[src/rtl/uart_cmd_responder.sv]
// uart_cmd_responder: host command link endpoint. Receives 16-bit commands as
// two 8N1 UART bytes on RX, hands them to the consumer with a cmd_rdy level, and
// serialises 8-bit responses back on TX. RX and TX run independently.
module uart_cmd_responder #(
    parameter int BAUD_DIV = 3472
) (
    input  logic        clk,
    input  logic        rst_n,
    input  logic        RX,
    output logic        TX,
    output logic [15:0] cmd,
    output logic        cmd_rdy,
    input  logic        clr_cmd_rdy,
    input  logic [7:0]  resp,
    input  logic        send_resp,
    output logic        tx_busy,
    output logic        resp_sent
);

    localparam int CW = $clog2(BAUD_DIV) + 1;
    localparam logic [CW-1:0] BIT_LAST  = CW'(BAUD_DIV - 1);
    localparam logic [CW-1:0] HALF_LAST = CW'(BAUD_DIV / 2 - 1);

    typedef enum logic [1:0] {RX_IDLE, RX_START, RX_DATA, RX_STOP} rx_state_t;
    typedef enum logic       {WAIT_HI, WAIT_LO}                    asm_state_t;
    typedef enum logic [1:0] {TX_IDLE, TX_START, TX_DATA, TX_STOP} tx_state_t;

    logic rx_meta, rx_sync, rx_prev;

    rx_state_t   rx_state, rx_next;
    logic [CW-1:0] rx_cnt, rx_cnt_next;
    logic [2:0]  rx_bit, rx_bit_next;
    logic [7:0]  rx_shift, rx_shift_next;
    logic        rx_ferr, rx_ferr_next;
    logic        byte_done, frame_err;

    asm_state_t  asm_state, asm_next;

    tx_state_t   tx_state, tx_next;
    logic [CW-1:0] tx_cnt, tx_cnt_next;
    logic [2:0]  tx_bit, tx_bit_next;
    logic [7:0]  tx_data, tx_data_next;
    logic        tx_line_next;

    // Two-flop synchroniser for RX plus one history flop for falling-edge detection
    always_ff @(posedge clk or negedge rst_n) begin
        if (!rst_n) begin
            rx_meta <= 1'b1;
            rx_sync <= 1'b1;
            rx_prev <= 1'b1;
        end else begin
            rx_meta <= RX;
            rx_sync <= rx_meta;
            rx_prev <= rx_sync;
        end
    end

    // RX state and datapath registers
    always_ff @(posedge clk or negedge rst_n) begin
        if (!rst_n) begin
            rx_state <= RX_IDLE;
            rx_cnt   <= '0;
            rx_bit   <= '0;
            rx_shift <= '0;
            rx_ferr  <= 1'b0;
        end else begin
            rx_state <= rx_next;
            rx_cnt   <= rx_cnt_next;
            rx_bit   <= rx_bit_next;
            rx_shift <= rx_shift_next;
            rx_ferr  <= rx_ferr_next;
        end
    end

    // RX next-state logic: mid-bit sampling timed from the start edge
    always_comb begin
        rx_next       = rx_state;
        rx_cnt_next   = rx_cnt + CW'(1);
        rx_bit_next   = rx_bit;
        rx_shift_next = rx_shift;
        rx_ferr_next  = rx_ferr;
        byte_done     = 1'b0;
        frame_err     = 1'b0;
        case (rx_state)
            RX_IDLE: begin
                rx_cnt_next = '0;
                if (rx_prev && !rx_sync) begin
                    rx_next = RX_START;
                end
            end
            RX_START: begin
                if (rx_cnt == HALF_LAST) begin
                    rx_cnt_next = '0;
                    rx_bit_next = '0;
                    rx_next     = rx_sync ? RX_IDLE : RX_DATA;
                end
            end
            RX_DATA: begin
                if (rx_cnt == BIT_LAST) begin
                    rx_cnt_next   = '0;
                    rx_shift_next = {rx_sync, rx_shift[7:1]};
                    rx_bit_next   = rx_bit + 3'd1;
                    if (rx_bit == 3'd7) begin
                        rx_next = RX_STOP;
                    end
                end
            end
            RX_STOP: begin
                if (rx_ferr) begin
                    rx_cnt_next = '0;
                    if (rx_sync) begin
                        rx_ferr_next = 1'b0;
                        rx_next      = RX_IDLE;
                    end
                end else if (rx_cnt == BIT_LAST) begin
                    rx_cnt_next = '0;
                    if (rx_sync) begin
                        byte_done = 1'b1;
                        rx_next   = RX_IDLE;
                    end else begin
                        frame_err    = 1'b1;
                        rx_ferr_next = 1'b1;
                    end
                end
            end
            default: rx_next = RX_IDLE;
        endcase
    end

    // Byte-assembly state register
    always_ff @(posedge clk or negedge rst_n) begin
        if (!rst_n) begin
            asm_state <= WAIT_HI;
        end else begin
            asm_state <= asm_next;
        end
    end

    // Byte-assembly next state: a framing error realigns to the high byte
    always_comb begin
        asm_next = asm_state;
        if (frame_err) begin
            asm_next = WAIT_HI;
        end else if (byte_done) begin
            asm_next = (asm_state == WAIT_HI) ? WAIT_LO : WAIT_HI;
        end
    end

    // Command capture; completing low byte takes priority over a clear
    always_ff @(posedge clk or negedge rst_n) begin
        if (!rst_n) begin
            cmd     <= '0;
            cmd_rdy <= 1'b0;
        end else if (byte_done && !frame_err && asm_state == WAIT_LO) begin
            cmd[7:0] <= rx_shift;
            cmd_rdy  <= 1'b1;
        end else if (byte_done && !frame_err && asm_state == WAIT_HI) begin
            cmd[15:8] <= rx_shift;
            cmd_rdy   <= 1'b0;
        end else if (clr_cmd_rdy) begin
            cmd_rdy <= 1'b0;
        end
    end

    // TX state, datapath and registered line output
    always_ff @(posedge clk or negedge rst_n) begin
        if (!rst_n) begin
            tx_state <= TX_IDLE;
            tx_cnt   <= '0;
            tx_bit   <= '0;
            tx_data  <= '0;
            TX       <= 1'b1;
        end else begin
            tx_state <= tx_next;
            tx_cnt   <= tx_cnt_next;
            tx_bit   <= tx_bit_next;
            tx_data  <= tx_data_next;
            TX       <= tx_line_next;
        end
    end

    // TX next-state logic: each cell lasts BAUD_DIV cycles, line follows next state
    always_comb begin
        tx_next      = tx_state;
        tx_cnt_next  = tx_cnt + CW'(1);
        tx_bit_next  = tx_bit;
        tx_data_next = tx_data;
        case (tx_state)
            TX_IDLE: begin
                tx_cnt_next = '0;
                if (send_resp) begin
                    tx_data_next = resp;
                    tx_next      = TX_START;
                end
            end
            TX_START: begin
                if (tx_cnt == BIT_LAST) begin
                    tx_cnt_next = '0;
                    tx_bit_next = '0;
                    tx_next     = TX_DATA;
                end
            end
            TX_DATA: begin
                if (tx_cnt == BIT_LAST) begin
                    tx_cnt_next = '0;
                    if (tx_bit == 3'd7) begin
                        tx_next = TX_STOP;
                    end else begin
                        tx_bit_next = tx_bit + 3'd1;
                    end
                end
            end
            TX_STOP: begin
                if (tx_cnt == BIT_LAST) begin
                    tx_cnt_next = '0;
                    tx_next     = TX_IDLE;
                end
            end
            default: tx_next = TX_IDLE;
        endcase
        case (tx_next)
            TX_START: tx_line_next = 1'b0;
            TX_DATA:  tx_line_next = tx_data_next[tx_bit_next];
            default:  tx_line_next = 1'b1;
        endcase
    end

    assign tx_busy   = (tx_state != TX_IDLE);
    assign resp_sent = (tx_state == TX_STOP) && (tx_cnt == BIT_LAST);

endmodule

[config.mk]
export PLATFORM = ihp-sg13g2
export DESIGN_NAME = uart_cmd_responder
export DESIGN_NICKNAME = d
export VERILOG_FILES = /design/src/rtl/uart_cmd_responder.sv
export SDC_FILE = /design/constraint.sdc
export NUM_CORES = 1
export LEC_CHECK = 0
export ABC_AREA = 1
export BUFFER_PORTS_ARGS = -buffer_cell sg13g2_buf_1
export CAP_MARGIN = 0
export CORE_UTILIZATION = 50
export CTS_CLUSTER_DIAMETER = 150
export DETAILED_ROUTE_END_ITERATION = 10
export GPL_TIMING_DRIVEN = 0
export PLACE_DENSITY = 0.68
export REMOVE_ABC_BUFFERS = 1
export SKIP_CTS_REPAIR_TIMING = 1
export SYNTH_ARGS = -nofsm -noshare
export SYNTH_HDL_FRONTEND = slang
export SYNTH_SLANG_ARGS = --single-unit
[constraint.sdc]
create_clock -name clk -period 1.75 [get_ports clk]
set_clock_uncertainty 0.15 [all_clocks]
set_input_delay 0.35 -clock clk [delete_from_list [all_inputs] [get_ports clk]]
set_output_delay 0.35 -clock clk [all_outputs]
set_load 0.02 [all_outputs]
[ihp-sg13g2_excerpts/config.mk]
# Excerpt of ihp-sg13g2/config.mk
# A value set with ?= is a default, which the design's own settings replace.
export DONT_USE_CELLS += \
sg13g2_lgcp_1 \
sg13g2_sighold \
sg13g2_slgcp_1 \
sg13g2_dfrbp_2
export IO_PLACER_V ?= Metal2
export IO_PLACER_H ?= Metal3
export MIN_ROUTING_LAYER    ?= Metal2
export MAX_ROUTING_LAYER    ?= Metal5
[ihp-sg13g2_excerpts/tech.lef]
# Excerpt of ihp-sg13g2/lef/sg13g2_tech.lef
LAYER Metal2
  TYPE ROUTING ;
  DIRECTION VERTICAL ;
  PITCH 0.48 ;
  WIDTH 0.20 ;
END Metal2
LAYER Metal3
  TYPE ROUTING ;
  DIRECTION HORIZONTAL ;
  PITCH 0.42 ;
  WIDTH 0.20 ;
END Metal3
LAYER Metal4
  TYPE ROUTING ;
  DIRECTION VERTICAL ;
  PITCH 0.48 ;
  WIDTH 0.20 ;
END Metal4
LAYER Metal5
  TYPE ROUTING ;
  DIRECTION HORIZONTAL ;
  PITCH 0.42 ;
  WIDTH 0.20 ;
END Metal5
# Excerpt of ihp-sg13g2/lef/sg13g2_stdcell.lef
SITE CoreSite
  CLASS CORE ;
  SIZE 0.48 BY 3.78 ;
END CoreSite
[ihp-sg13g2_excerpts/setRC.tcl]
# Excerpt of ihp-sg13g2/setRC.tcl
# Resistance in kohm and capacitance in pF, per um of wire. Final timing uses extracted values instead.
set_layer_rc -layer Metal2 -resistance 2.53519E-03 -capacitance 1.69121E-04
set_layer_rc -layer Metal3 -resistance 1.54329E-03 -capacitance 1.82832E-04
set_layer_rc -layer Metal4 -resistance 6.31424E-04 -capacitance 1.66454E-04
set_layer_rc -layer Metal5 -resistance 6.84051E-04 -capacitance 8.57431E-05
set_wire_rc -signal -resistance 2.07259E-03 -capacitance 1.73072E-04
set_wire_rc -clock -resistance 2.48603E-03 -capacitance 1.44812E-04
[ihp-sg13g2_excerpts/cells.lib]
/* Excerpt of the cell library that the flow read, with its values unchanged. It holds, for a
   selection of cell families, the type with the most total area after synthesis of the first run.
   It also covers part of the worst setup path after layout of the first run. Some of that path's
   arcs have their delay table, with only the index points near the path's slews and loads. Further
   tables are examples, with their first few index points only. Other cells, attributes and tables
   are omitted. */
/* ihp-sg13g2/lib/sg13g2_stdcell_typ_1p20V_25C.lib */
library (sg13g2_stdcell_typ_1p20V_25C) {
  delay_model : table_lookup;
  capacitive_load_unit (1,pf);
  leakage_power_unit : "1pW";
  time_unit : "1ns";
  voltage_unit : "1V";
  input_threshold_pct_fall : 50;
  input_threshold_pct_rise : 50;
  nom_temperature : 25;
  nom_voltage : 1.2;
  output_threshold_pct_fall : 50;
  output_threshold_pct_rise : 50;
  slew_lower_threshold_pct_fall : 20;
  slew_lower_threshold_pct_rise : 20;
  slew_upper_threshold_pct_fall : 80;
  slew_upper_threshold_pct_rise : 80;
  operating_conditions (sg13g2_stdcell_typ_1p20V_25C) {
    process : 1;
    temperature : 25;
    voltage : 1.2;
  }
  power_lut_template (POWER_7x7ds1) {
    variable_1 : input_transition_time;
    variable_2 : total_output_net_capacitance;
  }
  lu_table_template (TIMING_DELAY_7x7ds1) {
    variable_1 : input_net_transition;
    variable_2 : total_output_net_capacitance;
  }
  power_lut_template (passive_POWER_7x1ds1) {
    variable_1 : input_transition_time;
  }
  cell (sg13g2_buf_4) {
    area : 14.5152;
    pin (X) {
      direction : "output";
      function : "A";
      max_capacitance : 1.2;
      timing () {
        related_pin : "A";
        timing_sense : positive_unate;
        timing_type : combinational;
        cell_fall (TIMING_DELAY_7x7ds1) {
          index_1 ("0.0186, 0.0966");
          index_2 ("0.001, 0.0936, 0.156");
          values ( \
            "0.0624446, 0.126646, 0.162059", \
            "0.0998451, 0.165055, 0.200625" \
          );
        }
      }
    }
    pin (A) {
      direction : "input";
      capacitance : 0.00370215;
    }
  }
  cell (sg13g2_dfrbpq_1) {
    area : 48.9888;
    cell_leakage_power : 510.516;
    pin (Q) {
      direction : "output";
      function : "IQ";
      max_capacitance : 0.3;
      timing () {
        related_pin : "CLK";
        timing_sense : non_unate;
        timing_type : rising_edge;
        cell_rise (TIMING_DELAY_7x7ds1) {
          index_1 ("0.0186, 0.0966, 0.174");
          index_2 ("0.001, 0.0234, 0.039");
          values ( \
            "0.156312, 0.221556, 0.264872", \
            "0.193883, 0.259702, 0.303134", \
            "0.219552, 0.28525, 0.328671" \
          );
        }
      }
    }
    pin (CLK) {
      direction : "input";
      capacitance : 0.00276968;
      internal_power () {
        rise_power (passive_POWER_7x1ds1) {
          index_1 ("0.0186, 0.0966, 0.174");
          values ( \
            "0.0110468, 0.0106605, 0.0106869" \
          );
        }
      }
    }
    pin (D) {
      direction : "input";
      capacitance : 0.00141962;
    }
    pin (RESET_B) {
      direction : "input";
      capacitance : 0.00508666;
    }
    ff (IQ,IQN) {
      clear : "RESET_B'";
      clocked_on : "CLK";
      next_state : "D";
    }
  }
  cell (sg13g2_inv_1) {
    area : 5.4432;
    cell_leakage_power : 63.0032;
    pin (Y) {
      direction : "output";
      function : "!(A)";
      max_capacitance : 0.3;
    }
    pin (A) {
      direction : "input";
      capacitance : 0.00286745;
    }
  }
  cell (sg13g2_nand2_1) {
    area : 7.2576;
    cell_leakage_power : 81.2456;
    pin (Y) {
      direction : "output";
      function : "!(A*B)";
      max_capacitance : 0.3;
      internal_power () {
        related_pin : "B";
        rise_power (POWER_7x7ds1) {
          index_1 ("0.0186, 0.0966, 0.174");
          index_2 ("0.001, 0.0234");
          values ( \
            "0.00191815, 0.00206323", \
            "0.00176814, 0.00192937", \
            "0.00188254, 0.00186873" \
          );
        }
      }
    }
    pin (A) {
      direction : "input";
      capacitance : 0.00288593;
    }
    pin (B) {
      direction : "input";
      capacitance : 0.00297812;
    }
  }
  cell (sg13g2_nand2_2) {
    area : 10.8864;
    pin (Y) {
      direction : "output";
      function : "!(A*B)";
      max_capacitance : 0.6;
      timing () {
        related_pin : "B";
        timing_sense : negative_unate;
        timing_type : combinational;
        cell_fall (TIMING_DELAY_7x7ds1) {
          index_1 ("0.0186, 0.0966");
          index_2 ("0.001, 0.0468");
          values ( \
            "0.0335398, 0.133185", \
            "0.0573555, 0.170153" \
          );
        }
      }
    }
    pin (A) {
      direction : "input";
      capacitance : 0.00559162;
    }
    pin (B) {
      direction : "input";
      capacitance : 0.00571313;
    }
  }
  cell (sg13g2_nand3_1) {
    area : 9.072;
    pin (Y) {
      direction : "output";
      function : "!(A*B*C)";
      max_capacitance : 0.3;
      timing () {
        related_pin : "A";
        timing_sense : negative_unate;
        timing_type : combinational;
        cell_fall (TIMING_DELAY_7x7ds1) {
          index_1 ("0.0966, 0.174");
          index_2 ("0.001, 0.0234");
          values ( \
            "0.0694206, 0.217081", \
            "0.0856332, 0.252329" \
          );
        }
      }
    }
    pin (A) {
      direction : "input";
      capacitance : 0.00287977;
    }
    pin (B) {
      direction : "input";
      capacitance : 0.00300949;
    }
    pin (C) {
      direction : "input";
      capacitance : 0.00297917;
    }
  }
  cell (sg13g2_nor3_2) {
    area : 16.3296;
    pin (Y) {
      direction : "output";
      function : "!(A+B+C)";
      max_capacitance : 0.6;
      timing () {
        related_pin : "B";
        timing_sense : negative_unate;
        timing_type : combinational;
        cell_rise (TIMING_DELAY_7x7ds1) {
          index_1 ("0.0186, 0.0966, 0.174");
          index_2 ("0.001, 0.0468");
          values ( \
            "0.0646975, 0.269395", \
            "0.0892436, 0.298488", \
            "0.103805, 0.324675" \
          );
        }
      }
    }
    pin (A) {
      direction : "input";
      capacitance : 0.00575969;
    }
    pin (B) {
      direction : "input";
      capacitance : 0.0057518;
    }
    pin (C) {
      direction : "input";
      capacitance : 0.00557185;
    }
  }
  cell (sg13g2_o21ai_1) {
    area : 9.072;
    cell_leakage_power : 126.64;
    pin (Y) {
      direction : "output";
      function : "!((A1+A2)*B1)";
      max_capacitance : 0.3;
    }
    pin (A1) {
      direction : "input";
      capacitance : 0.00337155;
    }
    pin (A2) {
      direction : "input";
      capacitance : 0.0033406;
    }
    pin (B1) {
      direction : "input";
      capacitance : 0.00320963;
    }
  }
}
== Cells and area after synthesis of the first run, for the excerpt's cell types ==
Cells by type
  dfrbpq_1: number 75, area of all instances 3674.2 µm²
  nand2_1: number 60, area of all instances 435.5 µm²
  o21ai_1: number 40, area of all instances 362.9 µm²
  inv_1: number 63, area of all instances 342.9 µm²
  nand3_1: number 16, area of all instances 145.2 µm²
  nand2_2: number 5, area of all instances 54.4 µm²
  buf_4: number 2, area of all instances 29.0 µm²
  nor3_2: number 1, area of all instances 16.3 µm²
  other types (17): number 123, area of all instances 1103.0 µm²
  total: number 385, area of all instances 6163.4 µm²

== Slew, load and delay along the final worst setup path of the first run ==
With extracted wires. A load is pins plus wire; the timer also models wire resistance, so a delay can differ from the table's value at that load.
Launch
  path kind: register -> output
  launch clock arrival: 0.3317 ns
Arc by arc
  dfrbpq_1: timing arc CLK -> Q, edges rise -> rise, wire delay to the input 0.0000 ns, input slew 0.0318 ns, load capacitance 0.0116 pF, cell delay 0.1935 ns
  nand2_2: timing arc B -> Y, edges rise -> fall, wire delay to the input 0.0002 ns, input slew 0.0561 ns, load capacitance 0.0154 pF, cell delay 0.0783 ns
  nor3_2: timing arc B -> Y, edges fall -> rise, wire delay to the input 0.0002 ns, input slew 0.0594 ns, load capacitance 0.0161 pF, cell delay 0.1459 ns
  nand3_1: timing arc A -> Y, edges rise -> fall, wire delay to the input 0.0002 ns, input slew 0.1334 ns, load capacitance 0.0062 pF, cell delay 0.1133 ns
  buf_4: timing arc A -> X, edges fall -> fall, wire delay to the input 0.0001 ns, input slew 0.0895 ns, load capacitance 0.0214 pF, cell delay 0.1107 ns
  nor2_1: timing arc B -> Y, edges fall -> rise, wire delay to the input 0.0003 ns, input slew 0.0323 ns, load capacitance 0.0043 pF, cell delay 0.0593 ns
  buf_2: timing arc A -> X, edges rise -> rise, wire delay to the input 0.0000 ns, input slew 0.0557 ns, load capacitance 0.0224 pF, cell delay 0.1067 ns
End of the path
  data arrival time: 1.1407 ns
  data required time: 1.2500 ns
  path slack: 0.1093 ns

==> flow_metrics.tcl, run 1 <==
set metrics [dict create \
    status "finished, violations left" \
    violations "fanout limit" \
    p_sw_frac 0.165 \
    wl_per_cell_um 19.9 \
    clockBufferDepth 2 \
    r2r_cells 10 \
    rows 29 \
    hold_depth 0 \
    ys_ff_latch 75 \
    num_io_pins 33 \
    synth_seq_area_share 0.596 \
    cts_htree_levels 4 \
    taps 0 \
    rr_startpoint "rx_cnt[7]" \
    dp_hpwl_mm 7.02 \
    drv_fanout 1 \
    end_kind "output port" \
    netlist_area_sq_um 6160 \
    crit_required_ns 1.25 \
    min_period_ns 1.64 \
    yosysWarnings 1 \
    setup_viol 0 \
    avgSynthCellArea_sq_um 16.0 \
    cts_root_buf "buf_4" \
    dp_cells 433 \
    grt-ovfl-total 0 \
    p_int_w 0.00314 \
    via_per_inst 5.58 \
    final_antenna_net_count 0 \
    hp-class "reg -> reg" \
    cp.arrival_ns 1.14 \
    grt_max_degree 17 \
    slew_headroom 0.901 \
    area_delta_synth_final_pct 16.7 \
    antenna_found_initial 0 \
    criticalPathCategory "reg -> out" \
    gr-usage-all-layers 0.0655 \
    post_dp_cell_area_sq_um 6490 \
    slew_violations 0 \
    worst_slack_ns 0.109 \
    grt_pass1_vias 2690 \
    core_sq_um 12100 \
    fmax_mhz 610 \
    hp-start "rx_meta" \
    layout.nets 487 \
    worstSkewPairLatency_ns 0.33 \
    fin_area_sq_um 7190 \
    rsz0062_at_grt "yes" \
    pre_cts_slack_ns -0.101 \
    cts_buffers 17 \
    drive_above_1_share 0.115 \
    grt_pass1_wl_mm 15.9 \
    hold_viol_final 0 \
    p_leak_nw 341 \
    power_frac_seq 0.641 \
    p_comb_frac 0.056 \
    hold_end "rx_sync" \
    fin_cells 477 \
    p_per_area_nw_per_um2 523 \
    start_kind "flip-flop" \
    switching_power_w 0.000620 \
    post-route-period-util 0.938 \
    drv_cap 0 \
    netlist_instances 385 \
    rrSetupSlack_ns 0.11 \
    clk_pin_slew_ns 0.03 \
    portBuffers 32 \
    fp.dieH_um 146 \
    vdd.ir_drop.worst_v 0.00511 \
    die_x_um 146 \
    clock_sinks 75 \
    first_pass_iters 4 \
    path_max_fanout 4 \
    globalplace.congestion 0.470 \
    dieArea_sq_um 21300 \
    synth-main-ff-cell "dfrbpq_1" \
    tightest_slew_ns 0.249 \
    power.share.clock 0.303 \
    start_util 0.509 \
    num_vias 2660 \
    synth.distinct_cells 25 \
    drcViolationCount 0 \
    holdWs_ns 0.0428 \
    antenna_cells 0 \
    rr_endpoint "cmd[6]" \
    final_cell_mix "dfrbpq_1 (73), inv_1 (67), buf_1 (62), nand2_1 (56), nor2_1 (42)" \
    final_common_cell "dfrbpq_1" \
    wirelength_mm 9.50 \
    drt-initial-drc-count 124 \
    p_total_w 0.00376 \
    cts_tree "built" \
]
critical path: stages (launching register included):
cell      delay (ns)
dfrbpq_1        0.19
nand2_2         0.08
nor3_2          0.15
nand3_1         0.11
buf_4           0.11
nor2_1          0.06
buf_2           0.11
how the worst max path moves through the flow:
stage          depth (start not counted)        end       from
6_report                               6  resp_sent  tx_cnt[1]
5_1_grt                               11    cmd[13]  rx_cnt[0]
4_1_cts                               10     cmd[6]  rx_cnt[0]
3_5_place_dp                          10     cmd[6]  rx_cnt[0]
3_3_place_gp                           1  rx_cnt[6]      rst_n
2_1_floorplan                          8    cmd[10]  rx_cnt[0]
flip-flops by register name, summed over array words and instances (netlist names):
| register | flops |
|---|---|
| rx_ferr | 1 |
| tx_bit | 3 |
| tx_data | 8 |
| rx_shift | 8 |
| rx_state | 2 |
| rx_prev | 1 |
| tx_state | 2 |
| cmd_rdy | 1 |
| asm_state | 1 |
| tx_cnt | 13 |
| rx_cnt | 13 |
| rx_bit | 3 |
| rx_sync | 1 |
| rx_meta | 1 |
| TX | 1 |
| cmd | 16 |
through the flow:
stage	util	setup TNS, ns
floorplan	-	0
global placement	0.523	-58.20
detailed placement	0.537	-0.498
CTS	0.571	-0.631
global route	0.594	-0.219
finish	0.594	0
cells in the mapped netlist, drive strengths merged (4+ instances only):
library cell / count / area [sq um]
nor4: 4 / 65.3
nand4: 4 / 43.5
o21ai: 40 / 363
dfrbpq: 75 / 3670
nor2b: 8 / 76.2
nand2: 65 / 490
nand2b: 10 / 90.7
nor2: 49 / 374
a21oi: 9 / 81.6
nor3: 27 / 252
nand3: 16 / 145
inv: 63 / 343
buf: 7 / 68.9
layout make-up:
class / count / area, sq um
inverter: 63 / 345
timing repair buffer: 77 / 650
sequential: 75 / 3680
multi-input combinational: 240 / 2100
fill: 654 / 4910
clock buffer: 17 / 392
clock inverter: 5 / 27.2
routing by layer:
| layer | vias up | track usage | wire, um |
|---|---|---|---|
| Metal2 | 1158 | 0.178 | 5410 |
| Metal4 | 0 | 0 | 155 |
| Metal1 | 1469 | - | - |
| Metal5 | - | 0 | 0 |
| Metal3 | 33 | 0.0945 | 3940 |
cells by family (layout without fill, tap and decap cells):
kind of cell              Yosys count  count (layout)  share of synthesized area
and+or+nand+nor                   186             186                      0.254
DFF                                75              75                      0.596
buffers and inverters              70             162                     0.0668
AOI/OAI and AO/OA                  52              52                     0.0774
xor gates and xnor gates            1               1                    0.00236
muxes                               1               1                    0.00294
power groups by stage:
stage                     logic [W]  clock network, W  registers (W)
after floorplan            0.000129                 0        0.00243
after global placement     0.000190                 0        0.00244
after detailed placement   0.000202                 0        0.00243
after CTS                  0.000203           0.00116        0.00241
after global routing       0.000240           0.00124        0.00242
final                      0.000209           0.00114        0.00241
(Power assumes the default switching activity.)
==> run 2, diff against run 1 <==
==> constraint.sdc (replaced) <==
create_clock -name clk -period 1.75 [get_ports clk]
set_clock_uncertainty 0.15 [all_clocks]
set_input_delay 0.525 -clock clk [delete_from_list [all_inputs] [get_ports clk]]
set_output_delay 0.525 -clock clk [all_outputs]
set_load 0.02 [all_outputs]
==> run 2 against run 1 <==
Effect of this change:
- the flow finishes with violations (fanout limit, setup timing)
- non-clock buffer count increased by 12
- via count increased by 3.1%
- count of clock-buffer cells in the layout unchanged
- core utilization increased by 1.2 points
- global-route usage unchanged
- critical path depth unchanged
- first-iteration DRC count increased by 15%
- total power about the same
- sequential power about the same
- routed wire length increased by 3.0%
- combinational power about the same
- die area unchanged
==> flow_metrics.tcl, run 2 (synthesized netlist as in run 1, its figures left out) <==
set metrics [dict create \
    num_io_pins 33 \
    grt-ovfl-total 0 \
    rows 29 \
    seq_area_sq_um 3690 \
    end_kind "output port" \
    dieArea_sq_um 21300 \
    wirelength_mm 9.79 \
    slew_violations 0 \
    rsz0062_at_grt "yes" \
    layout.nets 499 \
    globalplace.congestion 0.470 \
    cts_tree "built" \
    final_cell_mix "buf_1 (74), dfrbpq_1 (68), inv_1 (67), nand2_1 (51), o21ai_1 (40)" \
    fin_util 0.607 \
    hold_viol_final 0 \
    first_pass_iters 4 \
    fp.dieH_um 146 \
    min_period_ns 1.78 \
    status "finished, violations left" \
    taps 0 \
    cts_buffers 17 \
    drv_cap 0 \
    grt_pass1_wl_mm 15.9 \
    drcViolationCount 0 \
    vdd.ir_drop.worst_v 0.00512 \
    drt-initial-drc-count 142 \
    rr_endpoint "TX" \
    wl_per_cell_um 20.0 \
    grt_max_degree 17 \
    multiInputGateArea_sq_um 2150 \
    largestRegisters "cmd: 16 flops, rx_cnt: 13 flops, tx_cnt: 13 flops" \
    r2r_cells 16 \
    violations "fanout limit, setup timing" \
    final_antenna_net_count 0 \
    grt_pass1_vias 2690 \
    core_sq_um 12100 \
    largest_reg_flops 16 \
    p_leak_nw 334 \
    cp-startpoint "tx_cnt[0]" \
    clockBufferDepth 2 \
    worstSkewPairLatency_ns 0.33 \
    portBuffers 32 \
    slew_headroom 0.902 \
    hp-class "reg -> reg" \
    antenna_found_initial 0 \
    die_x_um 146 \
    worst_slack_ns -0.0336 \
    area_delta_synth_final_pct 19.1 \
    holdWs_ns 0.0427 \
    cp.arrival_ns 1.11 \
    drv_fanout 1 \
    start_util 0.509 \
    post-route-period-util 1.02 \
    top_register "cmd" \
    dp_hpwl_mm 7.02 \
    criticalPathCategory "reg -> out" \
    endpoint "resp_sent" \
    fill_cells 646 \
    via_per_inst 5.61 \
    num_vias 2742 \
    start_kind "flip-flop" \
    gr-usage-all-layers 0.0655 \
    drive_above_1_share 0.147 \
    cts_root_buf "buf_4" \
    cts_htree_levels 4 \
    clock_sinks 75 \
    clk_pin_slew_ns 0.03 \
    path_max_fanout 3 \
    p_per_area_nw_per_um2 512 \
    final_common_cell "buf_1" \
    rr_startpoint "tx_cnt[0]" \
    rrSetupSlack_ns 0.09 \
    antenna_cells 0 \
    fmax_mhz 561 \
    tightest_slew_ns 0.247 \
    crit_required_ns 1.07 \
    setup_viol 1 \
]
## run 2: cell types whose count changed in the layout (fill, tap and decap cells not counted), moves of 4 or more
| cell | previous run | this run |
|---|---|---|
| nor2_1 | 42 | 38 |
| buf_1 | 62 | 74 |
| dfrbpq_1 | 73 | 68 |
| nor2_2 | 7 | 11 |
| nand2_1 | 56 | 51 |
| nand2_2 | 9 | 14 |
| dfrbpq_2 | 2 | 7 |
## run 2: layout make-up
class	instances	share of cell area
Sequential cell	75	0.502
Clock inverter	5	0.00371
Timing Repair Buffer	89	0.101
Inverter	63	0.0470
Clock buffer	17	0.0534
Multi-Input combinational cell	240	0.292
## run 2: critical path, cell delays in order (launching register included)
cell and delay [ns]:
dfrbpq_2 0.19, nand2_2 0.06, nor3_2 0.15, nand3_1 0.10, buf_2 0.11, nor2_2 0.08
buf_8 0.09
## run 2: power breakdown
group	switching [W]	internal [W]
Clock	0.000442	0.000697
Combinational	0.000145	0.0000634
Sequential	0.0000324	0.00238
## run 2: routing by layer
| metal | track usage | wire, um | up-vias |
|---|---|---|---|
| Metal5 | 0 | 0 | - |
| Metal4 | 0 | 318 | 0 |
| Metal1 | - | - | 1494 |
| Metal3 | 0.0945 | 3930 | 60 |
| Metal2 | 0.178 | 5540 | 1188 |
## run 2: worst min path at each step
stage / endpoint / cells past startpoint / from
global placement: rx_sync / 0 / rx_meta
CTS: rx_sync / 0 / rx_meta
detailed placement: rx_sync / 0 / rx_meta
finish: rx_sync / 0 / rx_meta
floorplan: rx_sync / 0 / rx_meta
global route: rx_sync / 0 / rx_meta
## run 2: stage by stage
stage / worst slack (ns) / total power (W) / instances / TNS (ns) / cell area (sq um)
2_1_floorplan: 0.104 / 0.00256 / 378 / 0 / 6090
3_3_place_gp: -0.915 / 0.00263 / 410 / -71.33 / 6330
3_5_place_dp: -0.137 / 0.00263 / 433 / -0.596 / 6490
4_1_cts: -0.199 / 0.00377 / 455 / -0.806 / 6910
5_1_grt: -0.118 / 0.00390 / 489 / -0.358 / 7340
6_report: -0.0336 / 0.00376 / 489 / -0.0336 / 7340
